===== src/rtl/branch_redirect_ctrl.sv =====
// Redirect sequencer for EX-stage branch/jump resolution: drives the fetch redirect
// handshake, pipeline flushes and front-end stall, and keeps saturating perf counters.
module branch_redirect_ctrl #(
    parameter int PC_WIDTH  = 32,
    parameter int CNT_WIDTH = 16
) (
    input  logic                 clk,
    input  logic                 rst,
    input  logic                 ex_valid,
    input  logic [3:0]           ex_branch,
    input  logic                 ex_jalx,
    input  logic                 ex_taken,
    input  logic [PC_WIDTH-1:0]  ex_target,
    output logic                 redir_valid,
    output logic [PC_WIDTH-1:0]  redir_pc,
    input  logic                 redir_ready,
    output logic                 flush_if_id,
    output logic                 flush_id_ex,
    output logic                 front_stall,
    output logic                 misalign_err,
    input  logic                 cnt_clr,
    output logic [CNT_WIDTH-1:0] br_cnt,
    output logic [CNT_WIDTH-1:0] taken_cnt,
    output logic [CNT_WIDTH-1:0] jump_cnt
);

    typedef enum logic [0:0] {
        IDLE = 1'b0,
        HOLD = 1'b1
    } state_t;

    state_t                state_q, state_d;
    logic [PC_WIDTH-1:0]   hold_pc_q, hold_pc_d;
    logic [CNT_WIDTH-1:0]  br_cnt_q, br_cnt_d;
    logic [CNT_WIDTH-1:0]  taken_cnt_q, taken_cnt_d;
    logic [CNT_WIDTH-1:0]  jump_cnt_q, jump_cnt_d;

    logic resolve_s;
    logic aligned_s;
    logic redirect_req_s;
    logic misalign_s;

    function automatic logic [CNT_WIDTH-1:0] sat_next(
        input logic [CNT_WIDTH-1:0] cnt,
        input logic                 inc,
        input logic                 clr
    );
        logic [CNT_WIDTH-1:0] res;
        if (clr) begin
            res = {CNT_WIDTH{1'b0}};
        end else if (inc && (cnt != {CNT_WIDTH{1'b1}})) begin
            res = cnt + {{(CNT_WIDTH-1){1'b0}}, 1'b1};
        end else begin
            res = cnt;
        end
        return res;
    endfunction

    // Resolve qualification; EX contents are bubbles while a redirect is held.
    always_comb begin
        resolve_s      = ex_valid & (ex_branch[3] | ex_jalx) & (state_q == IDLE);
        aligned_s      = (ex_target[1:0] == 2'b00);
        redirect_req_s = resolve_s & ex_taken & aligned_s;
        misalign_s     = resolve_s & ex_taken & ~aligned_s;
    end

    // Next-state, held target and handshake outputs; everything forced low under reset.
    always_comb begin
        state_d      = state_q;
        hold_pc_d    = hold_pc_q;
        redir_valid  = 1'b0;
        redir_pc     = {PC_WIDTH{1'b0}};
        flush_if_id  = 1'b0;
        flush_id_ex  = 1'b0;
        front_stall  = 1'b0;
        misalign_err = 1'b0;
        case (state_q)
            IDLE: begin
                redir_valid  = redirect_req_s;
                redir_pc     = ex_target;
                flush_if_id  = redirect_req_s;
                flush_id_ex  = redirect_req_s;
                front_stall  = redirect_req_s & ~redir_ready;
                misalign_err = misalign_s;
                if (redirect_req_s && !redir_ready) begin
                    state_d   = HOLD;
                    hold_pc_d = ex_target;
                end else begin
                    state_d   = IDLE;
                end
            end
            HOLD: begin
                redir_valid  = 1'b1;
                redir_pc     = hold_pc_q;
                flush_if_id  = 1'b1;
                flush_id_ex  = 1'b1;
                front_stall  = 1'b1;
                if (redir_ready) begin
                    state_d = IDLE;
                end else begin
                    state_d = HOLD;
                end
            end
            default: begin
                state_d = IDLE;
            end
        endcase
        if (rst) begin
            redir_valid  = 1'b0;
            redir_pc     = {PC_WIDTH{1'b0}};
            flush_if_id  = 1'b0;
            flush_id_ex  = 1'b0;
            front_stall  = 1'b0;
            misalign_err = 1'b0;
        end else begin
            misalign_err = misalign_err;
        end
    end

    // Counter next values; a same-cycle clear beats the increment.
    always_comb begin
        br_cnt_d    = sat_next(br_cnt_q,    resolve_s & ex_branch[3],            cnt_clr);
        taken_cnt_d = sat_next(taken_cnt_q, resolve_s & ex_branch[3] & ex_taken, cnt_clr);
        jump_cnt_d  = sat_next(jump_cnt_q,  resolve_s & ex_jalx,                 cnt_clr);
    end

    // Counter outputs read zero while reset is held, even before the first edge.
    always_comb begin
        if (rst) begin
            br_cnt    = {CNT_WIDTH{1'b0}};
            taken_cnt = {CNT_WIDTH{1'b0}};
            jump_cnt  = {CNT_WIDTH{1'b0}};
        end else begin
            br_cnt    = br_cnt_q;
            taken_cnt = taken_cnt_q;
            jump_cnt  = jump_cnt_q;
        end
    end

    // State, held target and counter registers.
    always_ff @(posedge clk) begin
        if (rst) begin
            state_q     <= IDLE;
            hold_pc_q   <= {PC_WIDTH{1'b0}};
            br_cnt_q    <= {CNT_WIDTH{1'b0}};
            taken_cnt_q <= {CNT_WIDTH{1'b0}};
            jump_cnt_q  <= {CNT_WIDTH{1'b0}};
        end else begin
            state_q     <= state_d;
            hold_pc_q   <= hold_pc_d;
            br_cnt_q    <= br_cnt_d;
            taken_cnt_q <= taken_cnt_d;
            jump_cnt_q  <= jump_cnt_d;
        end
    end

endmodule

===== config.mk =====
export PLATFORM = asap7
export DESIGN_NAME = branch_redirect_ctrl
export DESIGN_NICKNAME = d
export VERILOG_FILES = /design/src/rtl/branch_redirect_ctrl.sv
export SDC_FILE = /design/constraint.sdc
export NUM_CORES = 1
export LEC_CHECK = 0
export ABC_AREA = 1
export BUFFER_PORTS_ARGS = -buffer_cell BUFx2_ASAP7_75t_R
export CAP_MARGIN = 10
export CORE_MARGIN = 1.5
export CORE_UTILIZATION = 51
export CORNER = TC
export CTS_BUF_LIST = BUFx2_ASAP7_75t_R BUFx4_ASAP7_75t_R BUFx8_ASAP7_75t_R
export DETAILED_ROUTE_END_ITERATION = 6
export PLACE_DENSITY = 0.87
export REMOVE_ABC_BUFFERS = 1
export SKIP_CTS_REPAIR_TIMING = 1
export SLEW_MARGIN = 20
export SYNTH_ARGS = -nofsm -noshare
export SYNTH_HDL_FRONTEND = slang
export SYNTH_SLANG_ARGS = --single-unit

===== constraint.sdc =====
# times in ps, capacitances in fF
create_clock -name clk -period 270 [get_ports clk]
set_input_delay 27 -clock clk [delete_from_list [all_inputs] [get_ports clk]]
set_output_delay 27 -clock clk [all_outputs]
set_load 10 [all_outputs]

Word-level counts from Yosys, hierarchy flattened
Index checks and enable logic that the tools add are counted.
Widths: inputs -> output; s select.

word-level totals
  register bits = 81
  bits of input ports = 43
  output and inout port bits = 85
  logic and storage cells = 46

cells by class
  $add $sub $neg = 3
  equality and inequality tests = 3
  multiplexer cells = 14
  bitwise operators = 13
  reductions and logical operators = 8

operator list
  kind                   number
  $pmux 32 s2            1
  $add 16x1->16 const B  3
  $mux 16                3
  $ne 16x16->1 const B   3
  $mux 32                1
  $and 1x1->1            9
  $mux 1                 6
  $pmux 1 s2             3
  $logic_and 1x1->1      4
  $not 1->1              3
  $logic_not 2->1        1
  $reduce_and 2->1       1
  $reduce_or 2->1        1
  $logic_not 1->1        1
  $or 1x1->1             1

Longest topological paths before layout
Gate-level depths: netlist (run 1).

  depth after elaboration = 8
  depth in mapped cells = 9
  mapped depth without buffers = 8

Worst setup path before layout (run 1)
No wires, ideal clock.

  path type = register to output
  from = register state_q
  to = output port front_stall
  arrival time = 276.4 ps
  data required time = 243.0 ps
  setup slack = -33.4 ps
  cell stages (with the launch flop) = 7
  cells stage by stage = DFFHQNx1 -> AND3x1 -> OA21x2 -> AND2x2 -> NAND2x2 -> BUFx2 -> AOI21x1

between the ends
  cells in the longest elaborated chain, start to end = 7

ends and longest elaborated chain
  item                        line  RTL
  start, declared             32    state_t state_q, state_d;
  start signal, assigned      149   state_q <= state_d;
  $not 1->1 (no source line)  -
  $and 1x1->1                 61    resolve_s = ex_valid & (ex_branch[3] | ex_jalx) & (state_q == IDLE);
  $and 1x1->1 (2 in a row)    63    redirect_req_s = resolve_s & ex_taken & aligned_s;
  $and 1x1->1                 83    front_stall = redirect_req_s & ~redir_ready;
  $pmux 1 s2 *                77    case (state_q)
  $mux 1 *                    108   if (rst) begin
  end, declared               19    output logic front_stall,

Mark *: on every way between the ends. The rest lies on a longest branch, timed or not.

Worst setup path in the final report (run 1)
  from = register state_q
  to = output port redir_pc[26]

between the ends
  cells in the longest elaborated chain, start to end = 3

ends and longest elaborated chain
  item                        line  RTL
  $not 1->1 (no source line)  -
  $pmux 32 s2 *               77
  $mux 32 *                   108
  end, declared               15    output logic [PC_WIDTH-1:0] redir_pc,

Marks and branches as above.

==> impl_metrics.tcl, run 1 <==
set metrics [dict create \
    critPathTopFamily "buffers and inverters" \
    dp_hpwl_microns 1183 \
    yosys.area.top_type "DFFHQNx1" \
    cp_common_cell "BUFx6f" \
    critPathMaxFanout 9 \
    switching_share_pct 31.17 \
    vias 6022 \
    leakagePower_nw 99.35 \
    place_congestion 0.5498 \
    drive_above_1_share_pct 43.55 \
    fin_util_pct 68.68 \
    cts_buffer_depth 2 \
    slew_viol_final 0 \
    maxCapViolations 0 \
    violations "negative setup slack" \
    sequentialPowerShare_pct 50.1 \
    cp_cell_sequence "BUFx3 -> INVx5 -> BUFx6f -> NAND2x1 -> OA211x2 -> BUFx6f" \
    route.detailed.drc 0 \
    cts.sinks 81 \
    grt_pass1_wl_microns 2407 \
    mostFrequentLayoutCells "BUFx2, NOR2x1, DFFHQNx1" \
    cp-start-kind "flop" \
    setup_tns_ps -1370 \
    ios 128 \
    avgSynthCellArea_sq_um 0.1230 \
    die_w_microns 15.06 \
    path_class "reg2out" \
    syn_area_sq_um 74.14 \
    timing_hold_violations_final 0 \
    fp.coreArea_sq_um 143.1 \
    power_per_cell_area_mw_per_mm2 7340 \
    fin_crit_sh_pct 114.9 \
    nFillCells 615 \
    cts_buffers 9 \
    p_int_mw 0.4963 \
    dr.pass1.iters 4 \
    worstPathArrival_ps 283 \
    synthSimpleGateAreaFrac_pct 29.77 \
    layout_commonest_cell "BUFx2" \
    dr.max_layer_used "M5" \
    cts_root_buffer "BUFx4" \
    worst_slew_margin_rel_pct 58.00 \
    ant_nets 0 \
    syn_inst 603 \
    tightest_slew_ps 134.4 \
    max_stage_delay_ps 66 \
    p_sw_mw 0.2248 \
    grt_pass1_vias 5354 \
    syn2layout_area_growth_pct 32.53 \
    rr_startpoint "state_q$_SDFF_PP0_" \
    max_freq_mhz 3224 \
    slowest_stage "DFFHQNx1" \
    min_period_ps 310.2 \
    groute.usage.overall_pct 7.998 \
    outcome "finished, violations left" \
    path_buf_inv 4 \
    crit_required_ps 243 \
    cts_tree "done" \
    ys_warn_count 1 \
    clkLatencyLatePin_ps 65 \
    synthAdderAreaFrac_pct 0 \
    routedWlPerCell_microns 1.856 \
    setup_viol 60 \
    yosysTopAreaCellShare_pct 31.86 \
    routed-wl-m4_microns 107 \
    start_util_pct 51.82 \
    ys_seq_elements 81 \
    seq_area_frac_synth_pct 31.86 \
    port_buffers 124 \
    synth_compound_area_share_pct 27.49 \
    p_clk_share_pct 27.6 \
    layout_setup_ws_ps -40.18 \
    drt-initial-drc-count 125 \
    fin_nets 868 \
    synth.area.top_cells "DFFHQNx1, NOR2x1, AOI21x1" \
    p_total_mw 0.7212 \
    drt_wl_total_microns 1702 \
    dr_wl_m3_microns 942 \
    min_from "ex_target[27]" \
    fp.dieH_microns 15.06 \
    synth_comb_area_leader "simple AND/OR/NAND/NOR gates" \
    pwr-share-comb_pct 22.3 \
    path_clk_slew_ps 25 \
    hp-class "in2reg" \
    end_kind "output port" \
    hold_ws_ps 3.419 \
    diodes 0 \
    htreeDepth 3 \
    synth_xor_area_share_pct 3.461 \
    grt_max_degree 47 \
    dieArea_sq_um 226.7 \
    wl_m2_microns 543 \
    startpoint "state_q$_SDFF_PP0_" \
    grt.overflow.total 0 \
    synthDistinctLibCells 28 \
    ir_drop_mv 3.023 \
    grt_setup_unrepaired "yes" \
    skew_ps 4.484 \
    vias_per_cell 6.567 \
    std_cell_rows 44 \
]
==> power by group through the flow <==
| stage | logic, mW | clock network, mW | registers (mW) |
|---|---|---|---|
| detailed placement | 0.128 | 0 | 0.377 |
| finish | 0.161 | 0.199 | 0.361 |
| floorplan | 0.0903 | 0 | 0.377 |
| global route | 0.166 | 0.212 | 0.361 |
| global placement | 0.126 | 0 | 0.377 |
| CTS | 0.128 | 0.201 | 0.361 |
==> sequential cells by signal, summed over array words and instances (netlist names) <==
name         flops
br_cnt_q        16
hold_pc_q       32
jump_cnt_q      16
state_q          1
taken_cnt_q     16
==> synthesized netlist by cell type, drive strengths merged <==
cell,count
NOR3,3
BUF,37
DFFHQN,81
AND2,19
AOI21,68
OAI21,57
AO21,7
OR4,3
XOR2,15
AND4,2
OR2,1
OA211,31
INV,54
NOR2,105
OA21,12
AOI211,2
NAND2,88
NAND3,1
OR3,1
AND3,15
XNOR2,1
==> layer usage <==
layer / vias up / global-route usage, %
M1: 2403 / -
M2: 3164 / 15.57
M3: 337 / 17.54
M4: 118 / 1.663
M5: 0 / 3.861
M6: 0 / 0
M7: - / 0
==> worst reg2reg max path: stages (launching register included) <==
cell and delay (ps):
DFFHQNx1 66, AND3x4 36, OA21x2 27, AND2x4 22
NAND2x2 12, BUFx3 20, BUFx3 18, BUFx16f 29
OAI21x1 27, AOI21x1 16
==> final timing paths <==
path / endpoint / slack (ps) / depth (start not counted)
min: hold_pc_q[27]$_SDFFE_PP0P_ / 3 / 4
max reg2reg: hold_pc_q[22]$_SDFFE_PP0P_ / -15 / 9
max: redir_pc[26] / -40 / 6
min reg2reg: hold_pc_q[21]$_SDFFE_PP0P_ / 54 / 1
==> through the flow <==
stage | setup slack, ps | cell area (sq um) | std cells
2_1_floorplan | -179.3 | 71.03 | 566
3_3_place_gp | 8.941 | 87.68 | 830
3_5_place_dp | 6.664 | 87.68 | 830
4_1_cts | -54.09 | 89.07 | 845
5_1_grt | -50.22 | 98.25 | 917
6_report | -40.18 | 98.25 | 917
==> final cells by class <==
| class | instances | area, sq um | area share, % |
|---|---|---|---|
| multi-input cells | 431 | 45.31 | 46.12 |
| clock buffers | 10 | 0.9914 | 1.009 |
| flip-flops and latches | 81 | 23.62 | 24.04 |
| clock inverters | 5 | 0.3937 | 0.4007 |
| repair buffers | 248 | 22.91 | 23.31 |
| inverters | 54 | 2.464 | 2.508 |
| well taps | 88 | 2.566 | 2.612 |
==> kinds of logic (layout without fill, tap and decap cells) <==
family                    count (synthesis)  count (layout)
and+or+nand+nor                         238             238
buffers and inverters                    91             317
xor gates and xnor gates                 16              16
AOI/OAI and AO/OA                       177             177
DFF                                      81              81
(Power assumes the default switching activity.)
==> run 2, diff against run 1 <==
--- a/config.mk
+++ b/config.mk
@@ -5,18 +5,16 @@
 export SDC_FILE = /design/constraint.sdc
 export NUM_CORES = 1
 export LEC_CHECK = 0
-export ABC_AREA = 1
 export BUFFER_PORTS_ARGS = -buffer_cell BUFx2_ASAP7_75t_R
 export CAP_MARGIN = 10
 export CORE_MARGIN = 1.5
-export CORE_UTILIZATION = 51
+export CORE_UTILIZATION = 50
 export CORNER = TC
 export CTS_BUF_LIST = BUFx2_ASAP7_75t_R BUFx4_ASAP7_75t_R BUFx8_ASAP7_75t_R
 export DETAILED_ROUTE_END_ITERATION = 6
 export PLACE_DENSITY = 0.87
 export REMOVE_ABC_BUFFERS = 1
 export SKIP_CTS_REPAIR_TIMING = 1
-export SLEW_MARGIN = 20
 export SYNTH_ARGS = -nofsm -noshare
 export SYNTH_HDL_FRONTEND = slang
 export SYNTH_SLANG_ARGS = --single-unit
==> impl_metrics.tcl, run 2 <==
set metrics [dict create \
    outcome "finished, violations left" \
    violations "negative setup slack" \
    drt-initial-drc-count 128 \
    dieArea_sq_um 202.2 \
    grt_setup_unrepaired "yes" \
    hp-class "in2reg" \
    cts_root_buffer "BUFx4" \
    yosys.area.top_type "DFFHQNx1" \
    cts_buffers 9 \
    drt_wl_total_microns 1563 \
    final_cell_area_sq_um 87.41 \
    maxCapViolations 0 \
    path_class "reg2out" \
    groute.usage.overall_pct 8.169 \
    critPathMaxFanout 7 \
    slowest_stage "DFFHQNx1" \
    ff2ff_path_depth 7 \
    critPathTopFamily "buffers and inverters" \
    ios 128 \
    syn_area_sq_um 62.94 \
    mostFrequentLayoutCells "BUFx2, DFFHQNx1, BUFx3" \
    min_period_ps 308.5 \
    ys_seq_elements 81 \
    ant_nets 0 \
    synthDistinctLibCells 28 \
    routedWlPerCell_microns 1.981 \
    leakagePower_nw 97.29 \
    path_buf_inv 4 \
    layout_setup_ws_ps -38.47 \
    dpl_cell_area_sq_um 78.21 \
    htreeDepth 3 \
    grt_pass1_wl_microns 2144 \
    synth.most_common_cell "DFFHQNx1" \
    syn_inst 486 \
    fp.coreArea_sq_um 123.7 \
    place_congestion 0.5475 \
    cp_cell_sequence "BUFx3 -> INVx5 -> BUFx6f -> NAND2x1 -> OA211x2 -> BUFx6f" \
    cp.depth 6 \
    layout_commonest_cell "BUFx2" \
    cts_buffer_depth 2 \
    fp.dieH_microns 14.22 \
    skew_ps 4.014 \
    timing_hold_violations_final 0 \
    path_clk_slew_ps 24 \
    largest_reg_flops 32 \
    dominantRegCellSynth "DFFHQNx1" \
    reg2reg_setup_slack_ps -12 \
    cts_tree "done" \
    seq_area_frac_synth_pct 37.53 \
    setup_tns_ps -1346 \
    ys_async_sr_fraction_pct 0 \
    grt_pass1_vias 4713 \
    crit_required_ps 243 \
    avgSynthCellArea_sq_um 0.1295 \
    cts.sinks 81 \
    grt_max_degree 66 \
    max_stage_delay_ps 64 \
    min_path_cells 3 \
    synth_top_cells_by_count "DFFHQNx1, NAND2x1, OA211x2" \
    worst_slew_margin_rel_pct 67.53 \
    vias_per_cell 6.921 \
    synth.area.top_cells "DFFHQNx1, OA211x2, NAND2x1" \
    drive_above_1_share_pct 54.88 \
    ys_warn_count 1 \
    clkLatencyLatePin_ps 64 \
    dr.pass1.iters 4 \
    die_w_microns 14.22 \
    worstPathArrival_ps 281 \
    tightest_slew_ps 103.9 \
    max_freq_mhz 3242 \
    syn2layout_area_growth_pct 38.87 \
    yosysTopAreaCellShare_pct 37.53 \
    nFillCells 536 \
    largest-register "hold_pc_q" \
    fin_crit_sh_pct 114.2 \
    fin_nets 745 \
    slew_viol_final 0 \
    hold_ws_ps 12.01 \
    vias 5461 \
    ir_drop_mv 6.799 \
    power_per_cell_area_mw_per_mm2 8167 \
    route.detailed.drc 0 \
    diodes 0 \
    dp_hpwl_microns 1063 \
    cp-start-kind "flop" \
    end_kind "output port" \
    setup_viol 62 \
    cp_common_cell "BUFx6f" \
    std_cell_rows 41 \
    start_util_pct 50.87 \
    grt.overflow.total 0 \
    port_buffers 124 \
]
-- run 2: changes by cell type after synthesis, moves of 8 or more --
cell	previous run	this run
OR3x1	1	22
OA21x2	12	1
OR4x1	3	16
OR2x2	1	11
OAI21x1	57	18
INVx1	53	15
AOI21x1	68	8
NOR2x1	101	59
OA211x2	31	70
NAND2x2	9	1
-- run 2: through the flow --
step | setup WS [ps] | utilization, % | instances | power, mW
finish | -38.47 | 70.64 | 789 | 0.7139
floorplan | -141.1 | - | 449 | 0.4399
CTS | -64.22 | 64.59 | 741 | 0.6885
global placement | -3.310 | 63.20 | 725 | 0.4767
global route | -50.13 | 70.64 | 789 | 0.7307
detailed placement | -7.134 | 63.20 | 725 | 0.4776
-- run 2: worst paths after layout --
path,startpoint,end
setup reg to reg,state_q$_SDFF_PP0_,hold_pc_q[5]$_SDFFE_PP0P_
hold reg to reg,jump_cnt_q[15]$_SDFFE_PP0P_,jump_cnt_q[15]$_SDFFE_PP0P_
hold / removal,ex_target[29],hold_pc_q[29]$_SDFFE_PP0P_
setup / recovery,state_q$_SDFF_PP0_,redir_pc[30]
-- run 2: tightest hold or removal path, stage by stage --
cell,delay (ps)
BUFx2,15
BUFx2,18
OA211x2,30
-- run 2: layer usage --
metal	share of wire (%)	vias to the layer above	track usage [%]	routed length [microns]
M2	37	2890	18.75	575
M4	10	74	2.633	163
M6	0	0	0	0
M3	49	367	15.67	764
M1	-	2128	-	-
M5	3.8	2	2.934	60
M7	0	-	0	0
-- run 2: power by group --
group | internal (mW) | switching [mW] | leakage [nW]
Sequential | 0.357 | 0.00279 | 17.7
Clock | 0.106 | 0.118 | 2.05
Combinational | 0.0551 | 0.0739 | 77.5
Total | 0.519 | 0.195 | 97.3
-- run 2: final cells by class --
| type | count | area [sq um] | share of cell area (%) |
|---|---|---|---|
| well taps | 82 | 2.391 | 2.736 |
| repair buffers | 241 | 22.37 | 25.59 |
| repair inverters | 1 | 0.05832 | 0.06672 |
| clock inverters | 2 | 0.1312 | 0.1501 |
| multi-input cells | 353 | 36.54 | 41.80 |
| flip-flops and latches | 81 | 23.62 | 27.02 |
| inverters | 15 | 0.7144 | 0.8173 |
| clock buffers | 14 | 1.589 | 1.818 |
-- run 2: logic make-up after synthesis --
logic type                after synthesis  synth area share (%)
DFF                                    81                 37.53
and+or+nand+nor                       232                 33.61
buffers and inverters                  52                 5.629
AOI/OAI and AO/OA                     107                 19.67
xor gates and xnor gates               14                 3.567
==> run 3, diff against run 2 <==
--- a/config.mk
+++ b/config.mk
@@ -15,6 +15,7 @@
 export PLACE_DENSITY = 0.87
 export REMOVE_ABC_BUFFERS = 1
 export SKIP_CTS_REPAIR_TIMING = 1
+export SKIP_LAST_GASP = 1
 export SYNTH_ARGS = -nofsm -noshare
 export SYNTH_HDL_FRONTEND = slang
 export SYNTH_SLANG_ARGS = --single-unit
==> impl_metrics.tcl, run 3 (same netlist as run 2, synthesis figures left out) <==
set metrics [dict create \
    vias 5485 \
    routedWlPerCell_microns 2.001 \
    min_period_ps 307.7 \
    critPathTopFamily "buffers and inverters" \
    grt_pass1_vias 4713 \
    cp_common_cell "BUFx6f" \
    cts_buffers 9 \
    p_clk_share_pct 31.4 \
    path_buf_inv 4 \
    grt_setup_unrepaired "yes" \
    ir_drop_mv 6.756 \
    cts_tree "done" \
    timing_hold_violations_final 0 \
    port_buffers 124 \
    path_class "reg2out" \
    leakagePower_nw 97.06 \
    finalNonFillerCells 789 \
    switching_share_pct 27.24 \
    fp.dieH_microns 14.22 \
    htreeDepth 3 \
    power_per_cell_area_mw_per_mm2 8161 \
    rr_startpoint "state_q$_SDFF_PP0_" \
    crit_required_ps 243 \
    cp-start-kind "flop" \
    fin_crit_sh_pct 114.0 \
    min_from "ex_target[12]" \
    violations "negative setup slack" \
    fp.coreArea_sq_um 123.7 \
    place_congestion 0.5475 \
    layout_commonest_cell "BUFx2" \
    diodes 0 \
    cts_root_buffer "BUFx4" \
    dr.pass1.iters 6 \
    drive_above_1_share_pct 54.74 \
    dp_hpwl_microns 1063 \
    grt.overflow.total 0 \
    maxCapViolations 0 \
    vias_per_cell 6.952 \
    placed_cells 725 \
    drt_wl_total_microns 1579 \
    largest_reg_flops 32 \
    start_util_pct 50.87 \
    startpoint "state_q$_SDFF_PP0_" \
    max_freq_mhz 3250 \
    max_stage_delay_ps 64 \
    std_cell_rows 41 \
    clkLatencyLatePin_ps 63 \
    grt_pass1_wl_microns 2144 \
    hp-class "in2reg" \
    fin_nets 745 \
    end_kind "output port" \
    hold_ws_ps 12.22 \
    sequentialPowerShare_pct 50.5 \
    die_w_microns 14.22 \
    fin_util_pct 70.57 \
    p_sw_mw 0.1941 \
    route.detailed.drc 0 \
    largest-register "hold_pc_q" \
    ant_nets 0 \
    groute.usage.overall_pct 8.169 \
    skew_ps 3.823 \
    outcome "finished, violations left" \
    cp_cell_sequence "BUFx3 -> INVx5 -> BUFx6f -> NAND2x1 -> OA211x2 -> BUFx6f" \
    slowest_stage "DFFHQNx1" \
    layout_setup_ws_ps -37.69 \
    p_int_mw 0.5183 \
    nFillCells 539 \
    setup_tns_ps -1269 \
    pwr-share-comb_pct 18.1 \
    path_clk_slew_ps 24 \
    syn2layout_area_growth_pct 38.73 \
    cts_buffer_depth 2 \
    setup_viol 62 \
    ios 128 \
    critPathMaxFanout 7 \
    dieArea_sq_um 202.2 \
    grt_max_degree 66 \
    worstPathArrival_ps 281 \
    slew_viol_final 0 \
    worst_slew_margin_rel_pct 67.84 \
    drt-initial-drc-count 145 \
    tightest_slew_ps 102.9 \
    cts.sinks 81 \
    mostFrequentLayoutCells "BUFx2, DFFHQNx1, BUFx3" \
]
-- run 3: worst paths after layout --
check / depth (start not counted) / to / slack, ps
setup / recovery: 6 / redir_pc[25] / -38
hold / removal: 3 / hold_pc_q[12]$_SDFFE_PP0P_ / 12
setup reg to reg: 7 / hold_pc_q[5]$_SDFFE_PP0P_ / -10
hold reg to reg: 1 / jump_cnt_q[15]$_SDFFE_PP0P_ / 61
-- run 3: cell type report --
cell class / count / area (sq um) / share of cell area (%)
Multi-Input combinational cell: 353 / 36.52 / 41.83
Sequential cell: 81 / 23.62 / 27.05
Timing Repair Buffer: 241 / 22.29 / 25.53
Tap cell: 82 / 2.391 / 2.738
Clock buffer: 14 / 1.589 / 1.820
Inverter: 15 / 0.7144 / 0.8182
Clock inverter: 2 / 0.1312 / 0.1503
Timing Repair inverter: 1 / 0.05832 / 0.06679
-- run 3: power by group through the flow --
stage	Combinational [mW]	Sequential, mW	Clock (mW)
CTS	0.103	0.360	0.226
floorplan	0.0644	0.376	0
global placement	0.102	0.375	0
detailed placement	0.103	0.375	0
global route	0.133	0.360	0.238
finish	0.129	0.360	0.224
-- run 3: tightest hold or removal path, delay by kind of cell --
kind	cells	cell delay [ps]
buffers and inverters	2	33
AOI/OAI and AO/OA	1	31
-- run 3: layer usage --
layer | vias up | wire [microns] | track usage, %
M1 | 2128 | - | -
M2 | 2920 | 586 | 18.75
M3 | 365 | 770 | 15.67
M4 | 70 | 165 | 2.633
M5 | 2 | 56 | 2.934
M6 | 0 | 0 | 0
M7 | - | 0 | 0
-- run 3: through the flow --
step	setup slack (ps)	area, sq um	power, mW
detailed placement	-7.134	78.21	0.4776
finish	-37.69	87.32	0.7126
floorplan	-141.1	60.06	0.4399
global route	-48.72	87.32	0.7302
CTS	-64.22	79.93	0.6885
global placement	-3.310	78.21	0.4767
